$ cat src/rtl/gpio_event_blinker.sv
// Turns single-cycle detection strobes into visible blinks on a GPIO/LED pin,
// queueing bursts in a saturating counter and blinking a heartbeat when idle.
module gpio_event_blinker #(
  parameter int ON_CYCLES  = 5_000_000,
  parameter int OFF_CYCLES = 5_000_000,
  parameter int HB_CYCLES  = 134_217_728,
  parameter int CNT_W      = 8
) (
  input  logic             clk,
  input  logic             resetn,
  input  logic             enable_i,
  input  logic             event_i,
  input  logic             clear_i,
  output logic             gpio_o,
  output logic             busy_o,
  output logic [CNT_W-1:0] pending_o,
  output logic             dropped_o
);

  localparam int MAX_PH = (ON_CYCLES > OFF_CYCLES) ? ON_CYCLES : OFF_CYCLES;
  localparam int TW     = (MAX_PH > 1) ? $clog2(MAX_PH) : 1;
  localparam int HW     = $clog2(HB_CYCLES);

  localparam logic [TW-1:0] ON_LAST  = TW'(ON_CYCLES - 1);
  localparam logic [TW-1:0] OFF_LAST = TW'(OFF_CYCLES - 1);
  localparam logic [HW-1:0] HB_LAST  = HW'(HB_CYCLES - 1);

  typedef enum logic [1:0] {IDLE, ON, OFF} state_t;

  state_t          state_reg;
  logic [TW-1:0]   timer_reg;
  logic [HW-1:0]   hb_reg;
  logic            start_evt;
  logic            at_max;

  // An event blink only starts from IDLE with something queued.
  assign start_evt = (state_reg == IDLE) && enable_i && (pending_o != '0);
  assign at_max    = &pending_o;

  always_ff @(posedge clk or negedge resetn) begin
    if (!resetn) begin
      state_reg <= IDLE;
      timer_reg <= '0;
      hb_reg    <= '0;
      gpio_o    <= 1'b0;
      busy_o    <= 1'b0;
      pending_o <= '0;
      dropped_o <= 1'b0;
    end else begin
      // Simultaneous +1/-1 cancel, so a decrement at max is never a drop.
      if (clear_i) begin
        pending_o <= '0;
        dropped_o <= 1'b0;
      end else if (event_i && !start_evt) begin
        if (at_max)
          dropped_o <= 1'b1;
        else
          pending_o <= pending_o + CNT_W'(1);
      end else if (!event_i && start_evt) begin
        pending_o <= pending_o - CNT_W'(1);
      end

      case (state_reg)
        IDLE: begin
          if (start_evt || (enable_i && hb_reg == HB_LAST)) begin
            state_reg <= ON;
            gpio_o    <= 1'b1;
            busy_o    <= 1'b1;
            timer_reg <= '0;
            hb_reg    <= '0;
          end else if (enable_i) begin
            hb_reg <= hb_reg + HW'(1);
          end
        end
        ON: begin
          if (timer_reg == ON_LAST) begin
            state_reg <= OFF;
            gpio_o    <= 1'b0;
            timer_reg <= '0;
          end else begin
            timer_reg <= timer_reg + TW'(1);
          end
        end
        OFF: begin
          if (timer_reg == OFF_LAST) begin
            state_reg <= IDLE;
            busy_o    <= 1'b0;
            timer_reg <= '0;
            hb_reg    <= '0;
          end else begin
            timer_reg <= timer_reg + TW'(1);
          end
        end
        default: begin
          state_reg <= IDLE;
          gpio_o    <= 1'b0;
          busy_o    <= 1'b0;
          timer_reg <= '0;
        end
      endcase
    end
  end

endmodule
$ cat config.mk
export PLATFORM = ihp-sg13g2
export DESIGN_NAME = gpio_event_blinker
export DESIGN_NICKNAME = d
export VERILOG_FILES = /design/src/rtl/gpio_event_blinker.sv
export SDC_FILE = /design/constraint.sdc
export NUM_CORES = 1
export LEC_CHECK = 0
export BUFFER_PORTS_ARGS = -buffer_cell sg13g2_buf_2
export CORE_UTILIZATION = 55
export CTS_CLUSTER_DIAMETER = 200
export CTS_CLUSTER_SIZE = 5
export DETAILED_ROUTE_END_ITERATION = 10
export GPL_TIMING_DRIVEN = 0
export MAX_ROUTING_LAYER = Metal4
export PLACE_DENSITY = 0.74
export SLEW_MARGIN = 20
export SYNTH_ARGS = -nofsm -noshare
export SYNTH_HDL_FRONTEND = slang
export SYNTH_SLANG_ARGS = --single-unit
$ cat constraint.sdc
create_clock -name clk -period 4.41 [get_ports clk]
set_input_delay 0.882 -clock clk [delete_from_list [all_inputs] [get_ports clk]]
set_output_delay 0.882 -clock clk [all_outputs]
set_load 0.005 [all_outputs]
==> impl_results.rst, run 1 <==
.. list-table::
   :header-rows: 1

   * - Metric
     - Value
   * - Capturing element type of the critical path
     - register
   * - Worst hold slack
     - about 0.29 ns
   * - CTS H-tree lvls
     - 4
   * - Area of the multi-input gates
     - around 3200 µm²
   * - Power density normalized to cell area
     - around 220 nW/µm²
   * - Total placed cells including tap cells
     - 471
   * - Layout cell share with drive strength beyond 1
     - a little over an eighth
   * - Leak Pwr
     - approximately 300 nW
   * - Max-slew violation total from the final report
     - 0
   * - Total global-route track usage
     - 10.80%
   * - Global placement routability congestion
     - around 0.60
   * - Maximum number of pins on one net before global-route repair
     - 17
   * - Drt pass-1 iters
     - 4
   * - Die outline height
     - 145.3 µm
   * - Count of fill cells added during filler insertion
     - ~600
   * - Mapped cell area
     - approximately 6700 µm²
   * - CTS Root Buffer Type
     - buf_4
   * - Failing checks
     - max-fanout violations
   * - CTS sink cnt
     - 63
   * - Worst Reg-to-Reg Cells
     - 10
   * - Count of buffers from port buffering
     - 15
   * - Via count of the first global-routing pass
     - approximately 3200
   * - Worst setup SP type
     - input pin
   * - Maximum frequency from static timing analysis
     - 0.5015 GHz
   * - Count of antenna-violating nets left after detailed routing
     - 0
   * - First-pass GRT wire length
     - approximately 19 mm
   * - Die Wd
     - 145.3 µm
   * - Total routed wirelength
     - approximately 11 mm
   * - Class of the most critical setup path
     - in -> reg
   * - Max FO, Critical Path
     - 8
   * - Relative max-transition margin
     - 87.14%
   * - Most common library cell in the layout ignoring fill and taps
     - dfrbpq_1
   * - Max FFs per register
     - 27
   * - Number of synthesized register bits
     - 63
   * - Number of buffers added by the clock tree synthesis step
     - 17
   * - Worst Hold Depth
     - 2
   * - Bufs and invs on worst path
     - 4
   * - Top Family by Delay on Critical Path
     - simple AND/OR/NAND/NOR gates
   * - Via count
     - ~3200
   * - Total of cells resized after clock tree synthesis
     - 0
   * - Metal2 wire length
     - around 6.2 mm
   * - Die area
     - between 20000 and 25000 µm²
   * - Clock latency at the later pin of the worst-skew pair
     - between 0.3 and 0.4 ns
   * - Core area
     - 11630 µm²
   * - Initial antenna violation count
     - 0
   * - Count of hold buffers inserted by post-cts repair
     - 0
   * - Hold EP
     - hb_reg[26]
   * - Post-route clock period utilization
     - 45.22%
   * - Count of nets after finishing
     - about 500
   * - Count of final setup violators
     - 0
   * - WL/cell
     - roughly 23 µm
   * - Hold_sp
     - hb_reg[26]
   * - Endpoint of the worst-slack reg-to-reg timing path
     - timer_reg[22]
   * - Vias per std cell
     - approximately 6.6
   * - Tap Count
     - 0
   * - Postcts setup bufs
     - 0
   * - FF-to-FF setup slack
     - around 2.6 ns
   * - Gr ovfl total
     - 0
   * - Largest stage delay on the critical path
     - 0.24 ns
   * - Final cell count without fillers
     - 489
   * - Max Buffers Root-to-Sink
     - 2
   * - Register area
     - approximately 3100 µm²
   * - Ys flop type
     - dfrbpq_1
   * - Actual transition at the worst max-transition pin
     - roughly 0.32 ns
   * - DRT iter0 DRCs
     - 223
   * - Pre-CTS WS
     - 2.073 ns
   * - Total nets after synthesis
     - between 400 and 500
   * - Worst Path Required
     - between 4 and 5 ns
   * - Most repeated library cell on the critical path
     - buf_4
   * - Data arrival time of the worst path
     - 2.20 ns
   * - RR Startpoint
     - pending_o[4]
   * - Ys Warns
     - 1
   * - Cells along the critical path
     - buf_2, nand3_1, nor4_2, a221oi_1, buf_4, buf_4, buf_1, nor4_1, xnor2_1, nor2_1
   * - Site row count
     - 28
   * - Minimum period implied by the final worst setup slack
     - between 1.5 and 2 ns
   * - Final routed DRC violation total
     - 0
   * - Total Metal4 wirelength after detailed routing
     - roughly 260 µm
   * - Result of the run
     - finished with violations
   * - Sequential fraction of the synthesis area
     - 46.11%
   * - Area delta synth->final
     - 10.36%
   * - Clock-pin transition on the worst setup and hold timing paths
     - roughly 0.03 ns
   * - Final hold violation count
     - 0
   * - Highest-count cells in the layout ignoring fill and taps
     - dfrbpq_1 (63), nor2_1 (52), o21ai_1 (49)
   * - Slowest stage cell on the critical path
     - nor4_2
   * - Starting density of the core
     - between 50 and 60%
   * - Routed wire length on Metal3
     - roughly 4.9 mm
   * - Clock tree from TritonCTS
     - built
   * - Antenna fix cells
     - 0
   * - Number of distinct library cells after synthesis
     - 35
   * - Max-fanout violation count
     - 1
   * - Post-route setup TNS
     - 0 ns
   * - Detailed-placement wirelength estimate
     - about 8.3 mm
   * - Unrepaired setup endpoints after global routing
     - false
   * - Max rail drop VDD
     - ~0.0027 V
   * - Clk_skew
     - roughly 0.0036 ns
   * - Utilization after layout
     - roughly 63%
   * - Number of cells produced by synthesis
     - 434
   * - I/O Pins
     - 16
   * - Post-layout worst setup margin
     - 2.416 ns
   * - Hold crit path type
     - reg -> reg
   * - Number of maximum-capacitance constraint violations
     - 0
   * - Average instance area after synthesis
     - between 15 and 20 µm²
[cells in the mapped netlist (2+ instances only)]
library cell	count	area, µm²
nor2_1	52	377.4
nand3_1	25	226.8
nor4_1	9	97.98
a21o_1	8	101.6
and3_1	4	50.80
buf_2	12	108.9
nor3_2	2	32.66
nor3_1	13	117.9
buf_1	12	87.09
o21ai_1	49	444.5
nor2b_1	11	99.79
xor2_1	6	87.09
nor4_2	4	87.09
or3_1	3	38.10
a22oi_1	6	65.09
buf_8	2	47.17
a21oi_1	28	254.0
nor2_2	2	21.77
nand2b_1	4	36.29
dfrbpq_1	63	3086
mux2_1	7	127.0
nand2_1	32	232.2
nand3b_1	2	25.40
and2_1	7	63.50
xnor2_1	16	232.2
buf_4	5	72.58
a21oi_2	3	43.55
inv_1	19	103.4
nand4_1	22	239.5
[worst min-delay path, cell delays in order (launching register included)]
cell and delay (ns):
dfrbpq_1 0.18, inv_1 0.03, a21oi_1 0.05
[power breakdown]
group | internal [mW] | switching, mW | total, mW
Clock | 0.274 | 0.160 | 0.433
Combinational | 0.118 | 0.155 | 0.273
Sequential | 0.857 | 0.0400 | 0.897
[kinds of logic after synthesis]
logic type                count (synthesis)  synth area share [%]
buffers and inverters                    50                 6.262
and+or+nand+nor                         196                 26.86
muxes                                     8                 2.196
DFF                                      63                 46.11
AOI/OAI and AO/OA                        95                 13.79
xor gates and xnor gates                 22                 4.771
[how the worst max path moves through the flow]
stage               startpoint           end  slack (ns)  cells after the start
CTS                   enable_i  timer_reg[9]        2.41                     10
global route          enable_i  timer_reg[9]        2.31                     10
detailed placement    enable_i  timer_reg[9]        2.07                     10
finish                enable_i  timer_reg[9]        2.42                     10
global placement      enable_i  timer_reg[9]        2.28                      9
floorplan             enable_i  timer_reg[9]        2.48                      8
[cell type report]
| class | instances | share of cell area [%] |
|---|---|---|
| clock buffer | 17 | 5.306 |
| sequential | 63 | 41.78 |
| timing repair buffer | 37 | 4.004 |
| clock inverter | 1 | 0.07369 |
| multi-input combinational | 321 | 43.16 |
| inverter | 19 | 1.400 |
| buffer | 31 | 4.274 |
[stage by stage]
stage | area [µm²] | total power, mW
after floorplan | 6693 | 1.089
after global placement | 6829 | 1.153
after detailed placement | 6989 | 1.176
after CTS | 7386 | 1.609
after global routing | 7386 | 1.675
final | 7386 | 1.604
[layer usage]
| metal | global-route usage (%) | vias to the layer above | part of all wire (%) |
|---|---|---|---|
| Metal3 | 11.66 | 69 | 43 |
| Metal1 | - | 1677 | - |
| Metal4 | 0 | 0 | 2.2 |
| Metal2 | 20.45 | 1482 | 54 |
| Metal5 | - | - | 0 |
Power figures use the tool's default switching activity.
==> run 2: changes to the inputs <==
Clock period 4.41 ns to 2.05 ns, I/O delays scaled along.
==> run 2 against run 1 <==
  * The flow still finishes with violations (max-fanout violations)
  * Register-to-register slack lost 2.3 ns
  * Global-route usage is the same
  * Largest power group unchanged
  * Non-clock buffer count is the same
  * Cell count is the same
  * Worst setup slack lost 2.1 ns
  * Total power grew 120%
  * Worst hold slack is essentially flat
  * Highest routed layer unchanged
  * Via count grew 0.25%
  * Die area is the same
  * Flip-flop and latch count is the same
==> impl_results.rst, run 2 (synthesis gave the netlist of run 1 again) <==
.. list-table::
   :header-rows: 1

   * - Metric
     - Value
   * - Result of the run
     - finished with violations
   * - Vias per std cell
     - ~6.6
   * - Antenna fix cells
     - 0
   * - Unrepaired setup endpoints after global routing
     - false
   * - Max Buffers Root-to-Sink
     - 2
   * - Starting density of the core
     - between 50% and 60%
   * - CTS Root Buffer Type
     - buf_4
   * - Register area
     - approximately 3100 µm²
   * - Count of antenna-violating nets left after detailed routing
     - 0
   * - Final hold violation count
     - 0
   * - Die area
     - 21120 µm²
   * - Total routed wirelength
     - about 11 mm
   * - Minimum period implied by the final worst setup slack
     - 1.784 ns
   * - Top Family by Delay on Critical Path
     - simple AND/OR/NAND/NOR gates
   * - Data arrival time of the worst path
     - 1.99 ns
   * - Internal
     - between 2 and 3 mW
   * - Largest stage delay on the critical path
     - 0.31 ns
   * - Actual transition at the worst max-transition pin
     - ~0.32 ns
   * - Count of final setup violators
     - 0
   * - GRT Metal4 Usage
     - 0%
   * - Die outline height
     - about 150 µm
   * - Initial antenna violation count
     - 0
   * - Max rail drop VDD
     - 0.005723 V
   * - Total global-route track usage
     - 10.80%
   * - Site row count
     - 28
   * - Max FO, Critical Path
     - 8
   * - Overall Power
     - around 3.5 mW
   * - Drt pass-1 iters
     - 4
   * - Final cell count without fillers
     - ~490
   * - Number of buffers added by the clock tree synthesis step
     - 17
   * - Clock tree from TritonCTS
     - built
   * - Area of the multi-input gates
     - between 3000 and 4000 µm²
   * - Proportion of power drawn by flip-flops and latches
     - 55.9%
   * - Via count
     - 3236
   * - Slowest stage cell on the critical path
     - nor4_2
   * - Relative max-transition margin
     - 87.14%
   * - Max-fanout violation count
     - 1
   * - Post-route setup TNS
     - 0 ns
   * - Clock latency at the later pin of the worst-skew pair
     - ~0.33 ns
   * - Failing checks
     - max-fanout violations
   * - Final routed DRC violation total
     - 0
   * - Most used routing layer in global routing
     - Metal2
   * - Most repeated library cell on the critical path
     - buf_4
   * - Global placement routability congestion
     - approximately 0.6
   * - Clk_skew
     - 0.003308 ns
   * - DRT iter0 DRCs
     - around 220
   * - Count of nets after finishing
     - just under 500
   * - Worst Path Required
     - ~2.3 ns
   * - Metal2 Track Usage GR
     - approximately a fifth
   * - Post-route clock period utilization
     - between 80% and 90%
   * - CTS sink cnt
     - 63
   * - Most common library cell in the layout ignoring fill and taps
     - dfrbpq_1
   * - I/O Pins
     - 16
   * - Die Wd
     - between 100 and 150 µm
   * - Global routing usage on Metal3
     - between 10% and 20%
   * - Detailed-placement wirelength estimate
     - around 8.3 mm
   * - Number of maximum-capacitance constraint violations
     - 0
   * - Leak Pwr
     - 300.3 nW
   * - Max FFs per register
     - 27
   * - Switching share of power
     - approximately 22%
   * - Power density normalized to cell area
     - ~470 nW/µm²
   * - Maximum frequency from static timing analysis
     - about 0.56 GHz
   * - Layout cell share with drive strength beyond 1
     - a little over an eighth
   * - Clock group share of total power
     - a little over a quarter
   * - Core area
     - between 10000 and 15000 µm²
   * - Class of the most critical setup path
     - reg -> reg
   * - Postcts setup bufs
     - 0
   * - Worst setup SP type
     - register
   * - Total placed cells including tap cells
     - between 400 and 500
   * - Portion of total power attributed to combinational logic
     - 17.1%
   * - Via count of the first global-routing pass
     - about 3200
   * - Tap Count
     - 0
   * - Max-slew violation total from the final report
     - 0
   * - Cells along the critical path
     - nand4_1, nor4_2, a221oi_1, buf_4, buf_4, buf_1, nor4_1, xnor2_1, nor2_1
   * - Switching power summed over all nets
     - about 0.76 mW
   * - Bufs and invs on worst path
     - 3
   * - Capturing element type of the critical path
     - register
   * - Highest-count cells in the layout ignoring fill and taps
     - dfrbpq_1 (63), nor2_1 (52), o21ai_1 (49)
   * - Clock-pin transition on the worst setup and hold timing paths
     - 0.03 ns
   * - CTS H-tree lvls
     - 4
   * - Maximum number of pins on one net before global-route repair
     - 17
   * - Hold crit path type
     - reg -> reg
   * - First-pass GRT wire length
     - roughly 19 mm
   * - WL/cell
     - 23.27 µm
   * - Gr ovfl total
     - 0
   * - Area delta synth->final
     - 10.52%
   * - Count of fill cells added during filler insertion
     - 603
   * - Count of buffers from port buffering
     - 15
-- run 2: cell types whose count changed in the layout (fill, tap and decap cells not counted) --
cell / previous run / this run
nor4_2: 4 / 5
nor4_1: 9 / 8
-- run 2: per-layer routing --
| metal | vias up | wire [µm] |
|---|---|---|
| Metal1 | 1677 | - |
| Metal2 | 1477 | 6170 |
| Metal5 | - | 0 |
| Metal4 | 0 | 266 |
| Metal3 | 82 | 4944 |
-- run 2: cell type report --
cell class                      count  share of cell area [%]
Sequential cell                    63                   41.72
Multi-Input combinational cell    321                   43.24
Timing Repair Buffer               37                   3.998
Buffer                             31                   4.268
Inverter                           19                   1.398
Clock buffer                       17                   5.298
Clock inverter                      1                 0.07358
-- run 2: final timing paths --
path	cells after the start	slack, ns	startpoint	to
max in group asynchronous	4	1.12	resetn	timer_reg[9]
min in group asynchronous	3	0.58	resetn	hb_reg[21]
min	2	0.29	hb_reg[26]	hb_reg[26]
max	9	0.27	hb_reg[12]	timer_reg[9]
min reg2reg	2	0.29	hb_reg[26]	hb_reg[26]
max reg2reg	9	0.27	hb_reg[12]	timer_reg[9]
-- run 2: power by group through the flow --
stage	Sequential (mW)	Clock, mW	Combinational, mW
after floorplan	1.93	0	0.417
after global placement	1.94	0	0.541
after detailed placement	1.94	0	0.584
after CTS	1.93	0.946	0.587
after global routing	1.94	1.01	0.655
final	1.93	0.931	0.592
-- run 2: timing repair --
| item | 4_1_cts | 5_1_grt |
|---|---|---|
| hold buffers | 0 | 0 |
| hold endpoints to repair | 0 | 0 |
| setup endpoints to repair | 0 | 1 |
| gates resized for setup | 0 | 1 |
-- run 2: per-stage QoR --
stage | utilization [%] | worst slack, ns | hold slack, ns | cell area, µm²
4_1_cts | 63.49 | 0.1700 | 0.2964 | 7386
2_1_floorplan | - | 0.5951 | 0.2690 | 6693
6_report | 63.58 | 0.2662 | 0.2944 | 7397
3_5_place_dp | 60.07 | 0.1738 | 0.2868 | 6989
5_1_grt | 63.58 | 0.04913 | 0.3121 | 7397
3_3_place_gp | 58.70 | 0.3872 | 0.2787 | 6829
-- run 2: worst reg2reg max path, stage by stage, from the launching register on --
cell      delay, ns
dfrbpq_1       0.23
nand4_1        0.21
nor4_2         0.32
a221oi_1       0.14
buf_4          0.12
buf_4          0.08
buf_1          0.15
nor4_1         0.23
xnor2_1        0.14
nor2_1         0.05
==> run 3: changes to the inputs <==
Settings changed: CORE_ASPECT_RATIO from default to 1.2.
==> run 3 against run 2 <==
  * The flow still finishes with violations (max-fanout violations)
  * Critical path depth up 1
  * First-iteration DRC count up 17%
  * Count of clock-buffer cells in the layout unchanged
  * Flip-flop and latch count unchanged
  * Core utilization down 0.66 points
  * Final area unchanged
  * Global-route usage up 0.29 points
  * Clock power down 0.6%
  * Critical path type unchanged
  * Critical endpoint is now timer_reg[22]
==> impl_results.rst, run 3 (synthesis gave the netlist of run 1 again) <==
.. list-table::
   :header-rows: 1

   * - Metric
     - Value
   * - Count of nets after finishing
     - 495
   * - Die area
     - between 20000 and 25000 µm²
   * - Total global-route track usage
     - between 10% and 20%
   * - Max-slew violation total from the final report
     - 0
   * - Area of all placed cells without fillers
     - between 7000 and 8000 µm²
   * - Antenna fix cells
     - 0
   * - Hold crit path type
     - reg -> reg
   * - Clock-pin transition on the worst setup and hold timing paths
     - 0.03 ns
   * - Most repeated library cell on the critical path
     - buf_4
   * - Clock tree from TritonCTS
     - built
   * - Failing checks
     - max-fanout violations
   * - Starting density of the core
     - about 57%
   * - Number of buffers added by the clock tree synthesis step
     - 17
   * - Post-route setup TNS
     - 0 ns
   * - Cells along the critical path
     - buf_4, buf_1, nor4_2, nand2_2, a221oi_1, buf_4, buf_4, buf_1, a21oi_2, nor4_1
   * - Utilization after layout
     - a little over three fifths
   * - Via count
     - between 3000 and 4000
   * - FF-to-FF setup slack
     - between 0.2 and 0.25 ns
   * - First-pass GRT wire length
     - 19.34 mm
   * - Gr ovfl total
     - 0
   * - Max FO, Critical Path
     - 8
   * - Maximum number of pins on one net before global-route repair
     - 17
   * - Worst setup path end
     - timer_reg[22]
   * - Die Wd
     - about 140 µm
   * - Power density normalized to cell area
     - around 460 nW/µm²
   * - Detailed-placement wirelength estimate
     - roughly 8.5 mm
   * - Data arrival time of the worst path
     - approximately 2 ns
   * - Proportion of power drawn by flip-flops and latches
     - ~56%
   * - Max FFs per register
     - 27
   * - Switching power summed over all nets
     - around 0.75 mW
   * - Cell area after placement
     - 6989 µm²
   * - Portion of total power attributed to combinational logic
     - between 15 and 20%
   * - Leak Pwr
     - approximately 310 nW
   * - Worst Reg-to-Reg Cells
     - 10
   * - Count of fill cells added during filler insertion
     - ~620
   * - Final routed DRC violation total
     - 0
   * - Maximum frequency from static timing analysis
     - 0.5477 GHz
   * - Site row count
     - 31
   * - Unrepaired setup endpoints after global routing
     - false
   * - Most common library cell in the layout ignoring fill and taps
     - dfrbpq_1
   * - Die outline height
     - ~160 µm
   * - Capturing element type of the critical path
     - register
   * - Endpoint of the worst-slack reg-to-reg timing path
     - timer_reg[22]
   * - Via count of the first global-routing pass
     - between 3000 and 4000
   * - Initial antenna violation count
     - 0
   * - RR Startpoint
     - pending_o[4]
   * - Largest stage delay on the critical path
     - between 0.2 and 0.25 ns
   * - Max rail drop VDD
     - between 0.005 and 0.006 V
   * - Slowest stage cell on the critical path
     - a221oi_1
   * - Total placed cells including tap cells
     - roughly 470
   * - DRT iter0 DRCs
     - between 200 and 300
   * - Switching share of power
     - about 22%
   * - Actual transition at the worst max-transition pin
     - 0.3133 ns
   * - Start point of the critical path
     - pending_o[4]
   * - Clk_skew
     - around 0.0061 ns
   * - Count of final setup violators
     - 0
   * - Worst setup SP type
     - register
   * - Worst hold slack
     - 0.2978 ns
   * - I/O Pins
     - 16
   * - Internal
     - roughly 2.7 mW
   * - Area delta synth->final
     - 10.52%
   * - Post-route clock period utilization
     - approximately nine tenths
   * - Number of maximum-capacitance constraint violations
     - 0
   * - CTS sink cnt
     - 63
   * - Core area
     - approximately 12000 µm²
   * - Register area
     - roughly 3100 µm²
   * - Count of buffers from port buffering
     - 15
   * - Count of antenna-violating nets left after detailed routing
     - 0
   * - Tap Count
     - 0
   * - Minimum period implied by the final worst setup slack
     - between 1.5 and 2 ns
   * - Vias per std cell
     - 6.597
   * - Global placement routability congestion
     - around 0.55
   * - Layout cell share with drive strength beyond 1
     - 13.50%
   * - Result of the run
     - finished with violations
   * - CTS H-tree lvls
     - 4
   * - CTS Root Buffer Type
     - buf_4
   * - Class of the most critical setup path
     - reg -> reg
   * - Relative max-transition margin
     - roughly 90%
   * - Clock latency at the later pin of the worst-skew pair
     - between 0.3 and 0.4 ns
   * - Clock group share of total power
     - between 20 and 30%
   * - Max Buffers Root-to-Sink
     - 2
   * - Highest-count cells in the layout ignoring fill and taps
     - dfrbpq_1 (63), nor2_1 (52), o21ai_1 (49)
   * - Final hold violation count
     - 0
   * - Max-fanout violation count
     - 1
   * - Total routed wirelength
     - about 11 mm
   * - Worst Path Required
     - 2.23 ns
   * - WL/cell
     - ~23 µm
   * - Area of the multi-input gates
     - 3199 µm²
   * - Final cell count without fillers
     - a little under 500
   * - Drt pass-1 iters
     - 6
-- run 3: cell counts in the layout (fill, tap and decap cells not counted) --
Identical to the previous run, type by type.
-- run 3: power by group through the flow --
stage | Clock, mW | Sequential [mW] | Combinational (mW)
after detailed placement | 0 | 1.95 | 0.572
after global placement | 0 | 1.94 | 0.538
after floorplan | 0 | 1.93 | 0.417
after CTS | 0.947 | 1.93 | 0.577
final | 0.925 | 1.93 | 0.581
after global routing | 1.00 | 1.95 | 0.645
-- run 3: worst min path at each step --
stage	from	end	cells after the start
floorplan	hb_reg[26]	hb_reg[26]	2
global placement	dropped_o	dropped_o	2
detailed placement	dropped_o	dropped_o	2
CTS	clear_i	pending_o[1]	3
global route	clear_i	pending_o[5]	3
finish	dropped_o	dropped_o	2
-- run 3: through the flow --
step | power (mW) | setup WS [ns]
detailed placement | 2.520 | 0.1525
finish | 3.438 | 0.2241
CTS | 3.455 | 0.1188
global route | 3.594 | 0.04197
floorplan | 2.342 | 0.5951
global placement | 2.479 | 0.3479
-- run 3: cell type report --
cell class	instances	area share [%]
clock inverter	1	0.07358
buffer	31	4.268
clock buffer	17	5.298
multi-input combinational	321	43.24
timing repair buffer	37	3.998
sequential	63	41.72
inverter	19	1.398
-- run 3: repair_timing --
item,4_1_cts,5_1_grt
resized for setup,0,1
setup endpoints to repair,0,1
hold buffers,0,0
setup buffers,0,0
-- run 3: metal layers --
metal   up-vias  wire length (µm)  global-route usage [%]
Metal1     1670                 -                       -
Metal2     1466              6360                   21.22
Metal3       90              4636                   11.70
Metal4        0               486                  0.1738
Metal5        -                 0                       -
-- run 3: worst max-delay path, delay by kind of cell (launching register included) --
| family | cells | cell delay [ns] |
|---|---|---|
| flip-flops | 1 | 0.18 |
| AND/OR/NAND/NOR | 3 | 0.50 |
| AO/OA/AOI/OAI | 2 | 0.35 |
| buffers and inverters | 5 | 0.65 |
